--- src/rtl/alu_add_arbiter.sv ---
// rtl/alu_add_arbiter.sv - round-robin arbiter sharing one external combinational adder among NREQ requesters
module alu_add_arbiter #(
    parameter int WIDTH = 32,
    parameter int NREQ  = 4
) (
    input  logic                       clk,
    input  logic                       rst,
    input  logic [NREQ-1:0]            req_valid,
    output logic [NREQ-1:0]            req_ready,
    input  logic [NREQ*WIDTH-1:0]      req_rs1,
    input  logic [NREQ*WIDTH-1:0]      req_rs2,
    output logic [WIDTH-1:0]           alu_rs1,
    output logic [WIDTH-1:0]           alu_rs2,
    input  logic [WIDTH-1:0]           alu_rd,
    output logic                       resp_valid,
    input  logic                       resp_ready,
    output logic [WIDTH-1:0]           resp_rd,
    output logic [$clog2(NREQ)-1:0]    resp_id,
    output logic                       busy
);
    localparam int IDW = $clog2(NREQ);

    typedef enum logic [1:0] {IDLE, EXEC, RESP} state_t;

    state_t           state, next_state;
    logic [IDW-1:0]   last_grant;
    logic [IDW-1:0]   id_reg;
    logic [WIDTH-1:0] op1, op2;
    logic [IDW-1:0]   winner;
    logic             found;

    logic [WIDTH-1:0] rs1_arr [NREQ];
    logic [WIDTH-1:0] rs2_arr [NREQ];

    for (genvar gi = 0; gi < NREQ; gi++) begin : g_unpack
        assign rs1_arr[gi] = req_rs1[gi*WIDTH +: WIDTH];
        assign rs2_arr[gi] = req_rs2[gi*WIDTH +: WIDTH];
    end

    // Search starts just past the previous winner so every requester waits at most NREQ-1 grants.
    always_comb begin
        found  = 1'b0;
        winner = '0;
        for (int k = 1; k <= NREQ; k++) begin
            int             s;
            logic [IDW-1:0] cand;
            s    = (int'(last_grant) + k) % NREQ;
            cand = IDW'(s);
            if (!found && req_valid[cand]) begin
                found  = 1'b1;
                winner = cand;
            end
        end
    end

    always_ff @(posedge clk or posedge rst) begin
        if (rst) begin
            state <= IDLE;
        end else begin
            state <= next_state;
        end
    end

    always_comb begin
        next_state = state;
        req_ready  = '0;
        case (state)
            IDLE: begin
                if (found && !rst) begin
                    req_ready[winner] = 1'b1;
                    next_state        = EXEC;
                end
            end
            EXEC:    next_state = RESP;
            RESP:    if (resp_ready) next_state = IDLE;
            default: next_state = IDLE;
        endcase
    end

    always_ff @(posedge clk or posedge rst) begin
        if (rst) begin
            last_grant <= IDW'(NREQ - 1);
            id_reg     <= '0;
            op1        <= '0;
            op2        <= '0;
            resp_valid <= 1'b0;
            resp_rd    <= '0;
            resp_id    <= '0;
        end else begin
            case (state)
                IDLE: begin
                    if (found) begin
                        op1        <= rs1_arr[winner];
                        op2        <= rs2_arr[winner];
                        id_reg     <= winner;
                        last_grant <= winner;
                    end
                end
                EXEC: begin
                    resp_rd    <= alu_rd;
                    resp_id    <= id_reg;
                    resp_valid <= 1'b1;
                end
                RESP: begin
                    if (resp_ready) resp_valid <= 1'b0;
                end
                default: ;
            endcase
        end
    end

    // Adder operands come only from registers, isolating the shared adder from request-side timing.
    assign alu_rs1 = op1;
    assign alu_rs2 = op2;
    assign busy    = (state != IDLE);

endmodule

--- config.mk ---
export PLATFORM = asap7
export DESIGN_NAME = alu_add_arbiter
export DESIGN_NICKNAME = d
export VERILOG_FILES = /design/src/rtl/alu_add_arbiter.sv
export SDC_FILE = /design/constraint.sdc
export NUM_CORES = 1
export LEC_CHECK = 0
export ABC_AREA = 1
export BUFFER_PORTS_ARGS = -buffer_cell BUFx2_ASAP7_75t_R
export CAP_MARGIN = 25
export CORE_ASPECT_RATIO = 1.25
export CORE_MARGIN = 1
export CORE_UTILIZATION = 51
export CORNER = TC
export DETAILED_ROUTE_END_ITERATION = 12
export PLACE_DENSITY = 0.83
export SYNTH_ARGS = -nofsm -noshare
export SYNTH_HDL_FRONTEND = slang
export SYNTH_SLANG_ARGS = --single-unit
--- constraint.sdc ---
# times in ps, capacitances in fF
create_clock -name clk -period 630 [get_ports clk]
set_clock_uncertainty 5 [all_clocks]
set_input_delay 31.5 -clock clk [delete_from_list [all_inputs] [get_ports clk]]
set_output_delay 31.5 -clock clk [all_outputs]
set_load 0.5 [all_outputs]
==> qor_table.md, run 1 <==
| Metric | Value |
| --- | --- |
| Predominant post-synthesis flop cell | DFFASRHQNx1 |
| Clock tree from TritonCTS | built |
| Setup repair after global routing missed its margin | false |
| Number of remaining DRC errors | 0 |
| Number of global-route vias before repair | 11,400 |
| Standard cell with the maximum stage delay on the critical path | DFFASRHQNx1 |
| Via total after detailed routing | 12,100 |
| Number of diodes added for antenna fixing | 0 |
| Cell taking the most area after synthesis | DFFASRHQNx1 |
| Synthesized cell area | 124 µm² |
| Wire per inst | 2.00 µm |
| H-Tree Depth | 3 |
| Count of clock tree sinks | 105 |
| Dominant cell type by count on the critical path | NOR2x1 |
| Top post-synthesis cells by area | DFFASRHQNx1, AOI21x1, OAI21x1, NOR2x1, NAND2x1 |
| Area Overhead vs Synth | 43.8% |
| Largest net degree at the start of global routing | 110 |
| Required time at the worst-slack endpoint | 681 ps |
| First-pass GRT wire length | 5660 µm |
| Delay of the slowest cell on the worst path | 126 ps |
| Normalized max-slew margin | 11.0% |
| Vertical die dimension | 19.4 µm |
| Setup-violating endpoint count in the final report | 0 |
| Yosys warnings | 1 |
| Ports placed on the boundary | 399 |
| Total gr overflow | 0 |
| Mean instance size in the synthesized netlist | 0.122 µm² |
| Count of pins over their slew limit | 0 |
| Core region area | 240 µm² |
| Hold Path Stages | 6 |
| Final #Nets | 2,018 |
| Total count of hold-check failures in the final report | 0 |
| Clock root buffer | BUFx4 |
| CTS Buffer Depth | 2 |
| Number of search-and-repair iterations in the first detailed-routing pass | 4 |
| Min-delay src | req_rs1[28] |
| Number of library cell types mapped by synthesis | 24 |
| Seq/Total Area, Yosys | 32.1% |
| Class of the worst hold path | primary input to register |
| Final worst path period need | 563 ps |
| Num CTS Buffers | 9 |
| Setup crit start | last_grant[0] |
| Routed WL | 3720 µm |
| Reg-to-reg critical path startpoint | last_grant[0] |
| Estimated wirelength of the detail-placed design | 2630 µm |
| Die Width | 16.0 µm |
| Fillers | 1,176 |
| Cell chain of the critical path | NOR2x1 > NOR2x1 > NAND2x1 > INVx1 > NOR2x2 > NOR2x1 > BUFx10 > OAI21x1 > AOI21x1 > BUFx2 > NOR2x1 > BUFx2 > AOI21x1 > BUFx2 |
| Setup Buffers After CTS | 0 |
| Worst Max-Slew Pin Slew | 285 ps |
| Max Fanout on Critical Path | 108 |
| Maximum clock rate | 1.78 GHz |
| Worst path arrival time | 614 ps |
| Max Cap Violations | 0 |
| Post-route antenna net violation count | 0 |
| Die area | 310 µm² |
| Result of the run | complete, no violations |
| Async set-reset flop share out of synthesis | 100% |
| Layout cell share with drive strength beyond 1 | 40.9% |
| Ratio of final minimum period to clock period | 89.3% |
| Floorplan row count | 64 |
| Cell count after synthesis | 1,015 |
| Flip-flop and latch count after synthesis | 105 |
| Initial Util | 51.8% |
| Detail-routed via count per cell | 6.50 |
| Clock transition at the registers of the reported paths | 37 ps |
| Worst Setup Path Type | register to register |
| Fraction of post-synthesis cell area in the top cell type by area | 32.1% |
| Capturing element type of the critical path | register |
| Logic depth of the worst register-to-register path | 14 |
| Accumulated negative setup slack | 0 ps |
| GP Congestion | 0.609 |
| Aggregate global-route resource usage | 14.2% |
| Clock insertion delay at the later pin of the skew report | 70 ps |
| Startpoint type of the worst setup path | register |
| Port buffer count | 398 |
| DRC violation total after the first TritonRoute iteration | 183 |
cell families (layout without fill, tap and decap cells):
family	Yosys count	after routing	share of synthesized area, %
AO/OA/AOI/OAI	351	351	32.0
XOR/XNOR	2	2	0.258
other	1	105	0.0352
buffers and inverters	217	826	10.1
flip-flops	105	105	32.1
AND/OR/NAND/NOR	339	339	25.5
Yosys cell counts, types with 3 or more instances:
master,instances
BUFx6f,3
DFFASRHQNx1,105
NOR3x1,21
NAND3x1,3
BUFx2,52
INVx1,136
AND2x2,8
AND3x1,39
BUFx4f,5
OAI21x1,115
AOI21x1,195
AO21x1,41
BUFx3,17
NAND2x1,119
NOR2x1,145
final cells by class:
cell class                 count  area, µm²  share of cell area (%)
timing repair buffer         672       50.4                    28.2
multi-input combinational    692       71.7                    40.2
clock inverter                 7       1.24                   0.694
tie                          105       4.59                    2.57
clock buffer                   9      0.919                   0.514
inverter                     138       6.12                    3.43
sequential                   105       39.8                    22.3
tap                          128       3.73                    2.09
metal layers:
layer  GRT usage [%]  wire length [µm]
M2              28.5              1030
M3              28.6              1800
M4              6.47               604
M5              6.18               282
M6                 0                 0
M7                 0                 0
stage by stage:
stage / std cells / utilization (%) / instance area, µm² / hold WS [ps] / worst slack, ps
floorplan: 1119 / - / 129 / 35.4 / 118
global placement: 1583 / 65.4 / 157 / 53.4 / 157
detailed placement: 1583 / 65.4 / 157 / 54.3 / 147
CTS: 1837 / 73.6 / 176 / 0.0356 / 76.8
global route: 1856 / 74.5 / 179 / -0.342 / 56.8
finish: 1856 / 74.5 / 179 / 0.955 / 67.2
path summary, 6_finish.rpt:
path                                       to  slack (ps)
worst max-delay path               alu_rs2[9]          67
worst min-delay path              alu_rs1[28]           1
worst max register to register     alu_rs2[9]          67
worst min register to register    alu_rs1[12]          63
max in group asynchronous       last_grant[1]         402
min in group asynchronous         alu_rs1[26]          10
cells in the final DEF (no fill, tap or decap):
cell type     instances
XOR2x2                1
NAND3x1               3
BUFx10                1
BUFx24                2
BUFx3                10
CKINVDCx8             1
CKINVDCx6p67          1
INVx5                 1
AOI21x1             195
INVx3                 2
XNOR2x2               1
INVx4                 1
OAI21x1             115
TIEHIx1             105
NOR2x1              145
BUFx6f                6
AO21x1               41
INVx1               134
NOR2x2                2
BUFx2               653
INVx8                 1
NOR3x1               21
NAND2x2               2
NAND2x1             119
BUFx4                 9
AND2x2                8
INVx2                 2
INVx6                 2
DFFASRHQNx1         105
AND3x1               39
critical path: cells and delay by family (launching register included):
kind,cells,cell delay [ps]
AO/OA/AOI/OAI,3,56
buffers and inverters,5,146
flip-flops,1,126
AND/OR/NAND/NOR,6,140
timing repair:
action	4_1_cts	5_1_grt
hold endpoints to repair	135	17
hold buffers	238	17
gates resized for setup	0	0
Power of run 1 is not shown: default switching activity piles up to over one toggle a cycle in this logic, so the estimate is an artifact.
==> run 2, diff against run 1 <==
--- a/config.mk
+++ b/config.mk
@@ -9,5 +9,5 @@
 export BUFFER_PORTS_ARGS = -buffer_cell BUFx2_ASAP7_75t_R
 export CAP_MARGIN = 25
-export CORE_ASPECT_RATIO = 1.25
+export CORE_ASPECT_RATIO = 1.2
 export CORE_MARGIN = 1
 export CORE_UTILIZATION = 51
==> constraint.sdc (replaced) <==
# times in ps, capacitances in fF
create_clock -name clk -period 630 [get_ports clk]
set_clock_uncertainty 5 [all_clocks]
set_input_delay 94.5 -clock clk [delete_from_list [all_inputs] [get_ports clk]]
set_output_delay 94.5 -clock clk [all_outputs]
set_load 0.5 [all_outputs]
==> run 2 against run 1 <==
  * The flow now finishes with violations (slew limit, setup timing)
  * Worst setup slack lost 120 ps
  * Final area fell by 11%
  * Count of clock-buffer cells in the layout did not move
  * Non-clock buffer count fell by 256
  * Die area hardly changed
  * Cell count shrank 14%
  * Global-route usage shrank 1.4 points
  * Critical path depth is 3 lower
  * Critical path type unchanged
==> qor_table.md, run 2 (same netlist as run 1, synthesis figures left out) <==
| Metric | Value | Delta |
| --- | --- | --- |
| Final #Nets | 1,762 | -13% |
| Core region area | 242 µm² | +0.74% |
| Pre-CTS setup slack | 121 ps | -25.5 ps |
| Num CTS Buffers | 9 | unchanged |
| Routed WL | 3340 µm | -10% |
| First-pass GRT wire length | 5100 µm | -9.9% |
| Result of the run | complete, but fails checks |  |
| Fin worst setup slack | -50.9 ps | -118 ps |
| Vertical die dimension | 19.1 µm | -1.8% |
| Clock root buffer | BUFx4 |  |
| Final worst path period need | 681 ps | +118 ps |
| Total gr overflow | 0 | unchanged |
| Fillers | 1,374 | +17% |
| Number of remaining DRC errors | 0 | unchanged |
| Total count of hold-check failures in the final report | 0 | unchanged |
| Clock tree from TritonCTS | built |  |
| CTS Buffer Depth | 2 | unchanged |
| Count of pins over their slew limit | 126 | +126 |
| Clock transition at the registers of the reported paths | 35 ps | about the same |
| Ratio of final minimum period to clock period | 108% | +19 points |
| Capturing element type of the critical path | register |  |
| Max Cap Violations | 0 | unchanged |
| Post-route M2 wirelength | 1010 µm | -1.7% |
| Number of diodes added for antenna fixing | 0 | unchanged |
| Setup-violating endpoint count in the final report | 31 | +31 |
| Core occupancy in the finished layout | 65.8% | -8.7 points |
| Via total after detailed routing | 10,600 | -12% |
| Required time at the worst-slack endpoint | 686 ps | +4 ps |
| Post-route antenna net violation count | 0 | unchanged |
| Count of clock tree sinks | 105 | unchanged |
| Startpoint type of the worst setup path | register |  |
| Normalized max-slew margin | -116% | -130 points |
| Die Width | 16.2 µm | +1.8% |
| Failing checks | slew limit, setup timing |  |
| Worst Max-Slew Pin Slew | 692 ps | +407 ps |
| Setup repair after global routing missed its margin | false |  |
| Layout cell share with drive strength beyond 1 | 30.6% | -10 points |
| Estimated wirelength of the detail-placed design | 2570 µm | -2.2% |
| Max Fanout on Critical Path | 108 | unchanged |
| Most frequent standard cell in the layout excluding fill and tap cells | BUFx2 |  |
| Wire per inst | 2.09 µm | +4.3% |
| Sequential cell area | 39.8 µm² | unchanged |
| Worst path arrival time | 737 ps | +122 ps |
| Number of search-and-repair iterations in the first detailed-routing pass | 4 | unchanged |
| H-Tree Depth | 3 | unchanged |
| Maximum clock rate | 1.47 GHz | -17% |
| Number of cells upsized or downsized after cts | 0 | unchanged |
| M4 layer wire length in the routed design | 536 µm | -11% |
| Aggregate global-route resource usage | 12.9% | -1.4 points |
| Die area | 310 µm² | about the same |
| Ports placed on the boundary | 399 | unchanged |
| Port buffer count | 398 | unchanged |
| Floorplan row count | 63 | -1.6% |
| Initial Util | 51.4% | -0.38 points |
| Class of the worst hold path | primary input to register |  |
| Setup Buffers After CTS | 0 | unchanged |
| Worst Setup Path Type | register to register |  |
| GP Congestion | 0.573 | -5.9% |
| Detail-routed via count per cell | 6.66 | +2.4% |
| # hold bufs at CTS | 0 | -100% |
| Clock insertion delay at the later pin of the skew report | 70 ps | about the same |
| Area Overhead vs Synth | 28.0% |  |
| Largest net degree at the start of global routing | 110 | unchanged |
| DRC violation total after the first TritonRoute iteration | 217 | +19% |
| Commonest non-fill, non-tap cells in the layout | BUFx2, AOI21x1, NOR2x1 |  |
| Number of global-route vias before repair | 9,968 | -12% |
| Area taken by multi-input logic gates | 71.7 µm² | unchanged |
| Hold Slack | 36.3 ps | +35.3 ps |
| Detailed-routed wire length on M3 | 1480 µm | -18% |
-- run 2: cell count changes in the layout (fill, tap and decap cells not counted) --
cell,previous run,this run
BUFx10,1,2
BUFx2,653,398
BUFx24,2,0
BUFx3,10,14
BUFx6f,6,2
CKINVDCx5p33,0,1
CKINVDCx8,1,0
INVx3,2,3
INVx4,1,2
INVx6,2,0
-- run 2: cell type report --
cell class,count,area share (%)
tie,105,2.89
multi-input combinational,692,45.1
sequential,105,25.0
clock buffer,9,0.578
clock inverter,7,0.734
timing repair buffer,416,19.5
inverter,138,3.85
tap,126,2.31
-- run 2: layer usage --
metal | up-vias | share of wire [%] | GRT usage (%)
M7 | - | 0.090 | 0.110
M1 | 4043 | - | -
M4 | 286 | 16 | 6.80
M5 | 2 | 9.2 | 6.78
M6 | 2 | 0 | 0
M2 | 5403 | 30 | 26.8
M3 | 899 | 44 | 23.5
-- run 2: worst paths after layout --
kind	startpoint	endpoint	slack, ps	cells past startpoint
max	last_grant[0]	alu_rs2[23]	-51	11
min	req_rs2[64]	alu_rs2[0]	36	3
max reg2reg	last_grant[0]	alu_rs2[23]	-51	11
min reg2reg	alu_rs1[17]	alu_rs1[17]	63	3
max in group asynchronous	rst	alu_rs2[31]	401	3
min in group asynchronous	rst	alu_rs1[29]	45	2
-- run 2: through the flow --
stage	setup TNS [ps]	area, µm²	cells
5_1_grt	0	159	1598
4_1_cts	0	159	1598
2_1_floorplan	0	129	1119
3_3_place_gp	0	157	1582
3_5_place_dp	0	157	1582
6_report	-915	159	1598
-- run 2: worst max-delay path, stage by stage, from the launching register on --
cell,delay [ps]
DFFASRHQNx1,127
AND2x2,41
NOR2x1,19
NAND2x1,28
INVx1,24
NOR2x2,17
NOR2x1,19
BUFx10,39
OAI21x1,87
AOI21x1,25
NOR2x1,16
AOI21x1,10
Power of run 2 is left out for the same reason.
==> run 3, diff against run 2 <==
MAX_ROUTING_LAYER = M5   (was not set)
==> run 3 against run 2 <==
  * The flow finishes with violations (slew limit)
  * Via count rose by 0.22%
  * Flip-flop and latch count did not move
  * Cell count barely moved
  * Global-route usage rose by 4.1 points
  * Register-to-register slack improved by 130 ps
  * Critical path depth fell by 1
  * Maximum frequency rose by 16%
  * Hold slack got worse by 1.6 ps
  * Non-clock buffer count did not move
  * First-iteration DRC count fell by 5.5%
  * Worst setup slack improved by 96 ps
==> qor_table.md, run 3 (same netlist as run 1, synthesis figures left out) <==
| Metric | Value | Delta |
| --- | --- | --- |
| Total gr overflow | 0 | unchanged |
| Class of the worst hold path | primary input to register |  |
| Vertical die dimension | 19.1 µm | unchanged |
| Most frequent standard cell in the layout excluding fill and tap cells | BUFx2 |  |
| Setup-violating endpoint count in the final report | 0 | -100% |
| H-Tree Depth | 3 | unchanged |
| Post-route antenna net violation count | 0 | unchanged |
| M4 usage in global routing | 6.06% | -0.74 points |
| Floorplan row count | 63 | unchanged |
| Number of search-and-repair iterations in the first detailed-routing pass | 4 | unchanged |
| Area Overhead vs Synth | 27.6% |  |
| Routed WL | 3350 µm | +0.27% |
| Via total after detailed routing | 10,700 | +0.22% |
| Estimated wirelength of the detail-placed design | 2580 µm | +0.37% |
| M3 routing resource usage after global routing | 23.6% | +0.15 points |
| Max Cap Violations | 0 | unchanged |
| Wire per inst | 2.10 µm | +0.33% |
| GP Congestion | 0.646 | +13% |
| Number of remaining DRC errors | 0 | unchanged |
| Worst Setup Path Type | register to output port |  |
| Number of cells upsized or downsized after cts | 0 | unchanged |
| Failing checks | slew limit |  |
| Clock root buffer | BUFx4 |  |
| Setup repair after global routing missed its margin | false |  |
| Largest net degree at the start of global routing | 110 | unchanged |
| Worst Max-Slew Pin Slew | 342 ps | -349 ps |
| Initial Util | 51.4% | unchanged |
| Fraction of M2 tracks used by global routing | 27.4% | +0.64 points |
| Clock insertion delay at the later pin of the skew report | 70 ps | about the same |
| Commonest non-fill, non-tap cells in the layout | BUFx2, AOI21x1, NOR2x1 |  |
| Detail-routed via count per cell | 6.67 | +0.28% |
| Die Width | 16.2 µm | unchanged |
| Result of the run | complete, but fails checks |  |
| Max Fanout on Critical Path | 14 | -87% |
| Capturing element type of the critical path | output port |  |
| Core region area | 242 µm² | unchanged |
| Startpoint type of the worst setup path | register |  |
| Clock tree from TritonCTS | built |  |
| Maximum clock rate | 1.71 GHz | +16% |
| Num CTS Buffers | 9 | unchanged |
| Required time at the worst-slack endpoint | 531 ps | -155 ps |
| Setup Buffers After CTS | 0 | unchanged |
| First-pass GRT wire length | 5160 µm | +1.2% |
| Ports placed on the boundary | 399 | unchanged |
| CTS Buffer Depth | 2 | unchanged |
| Port buffer count | 398 | unchanged |
| Count of clock tree sinks | 105 | unchanged |
| Final worst path period need | 585 ps | -96.1 ps |
| Final #Nets | 1,762 | unchanged |
| Worst path arrival time | 485 ps | -251 ps |
| Layout cell share with drive strength beyond 1 | 30.5% | -0.047 points |
| Fillers | 1,362 | -0.87% |
| Number of diodes added for antenna fixing | 0 | unchanged |
| Die area | 310 µm² | unchanged |
| Sequential cell area | 39.8 µm² | unchanged |
| Area taken by multi-input logic gates | 71.7 µm² | unchanged |
| Total count of hold-check failures in the final report | 0 | unchanged |
| DRC violation total after the first TritonRoute iteration | 205 | -5.5% |
| Accumulated negative setup slack | 0 ps | +915 ps |
| Aggregate global-route resource usage | 17.0% | +4.1 points |
| Count of pins over their slew limit | 24 | -81% |
| Ratio of final minimum period to clock period | 92.8% | -15 points |
| Clock transition at the registers of the reported paths | 34 ps | -2 ps |
| Global route hottest layer | M2 |  |
| # hold bufs at CTS | 0 | unchanged |
| Normalized max-slew margin | -6.98% | +110 points |
| Number of global-route vias before repair | 10,100 | +1.1% |
run 3: cell types whose count changed in the layout (fill, tap and decap cells not counted):
cell | before | now
INVx6 | 0 | 1
INVx3 | 3 | 4
INVx8 | 1 | 0
CKINVDCx5p33 | 1 | 0
CKINVDCx6p67 | 1 | 0
BUFx3 | 14 | 13
BUFx6f | 2 | 3
run 3: cell type report:
type | count | area share (%)
sequential | 105 | 25.1
clock buffer | 9 | 0.580
timing repair buffer | 416 | 19.6
multi-input combinational | 692 | 45.3
tap | 126 | 2.32
clock inverter | 6 | 0.341
tie | 105 | 2.90
inverter | 138 | 3.87
run 3: path summary, 6_finish.rpt:
path,start,endpoint,slack [ps],depth (start not counted)
max,last_grant[0],req_ready[0],45,10
min,req_rs2[53],alu_rs2[21],35,3
max reg2reg,last_grant[0],alu_rs1[31],76,11
min reg2reg,alu_rs1[2],alu_rs1[2],63,3
max in group asynchronous,rst,alu_rs1[20],398,3
min in group asynchronous,rst,alu_rs1[30],43,2
run 3: stage by stage:
step / hold slack, ps / setup WS, ps / util [%] / area [µm²] / std cells
detailed placement: 64.8 / 123 / 64.9 / 157 / 1582
finish: 34.7 / 45.2 / 65.6 / 158 / 1597
floorplan: 62.4 / 173 / - / 129 / 1119
global placement: 63.6 / 131 / 64.9 / 157 / 1582
CTS: 34.0 / 40.1 / 65.6 / 158 / 1597
global route: 31.3 / 21.6 / 65.6 / 158 / 1597
run 3: critical path, stage by stage, from the launching register on:
cell and delay (ps):
DFFASRHQNx1 126, NOR2x1 45, NOR2x1 25, NAND2x1 21, INVx1 24, NOR2x2 19, NAND3x1 19, INVx1 13
NOR2x1 60, AND3x1 43, BUFx2 19
run 3: layer usage:
metal	wire length (µm)	part of all wire, %
M5	346	10
M4	454	14
M3	1470	44
M6	0	0
M2	1080	32
M7	0	0
Power of run 3 is left out for the same reason.
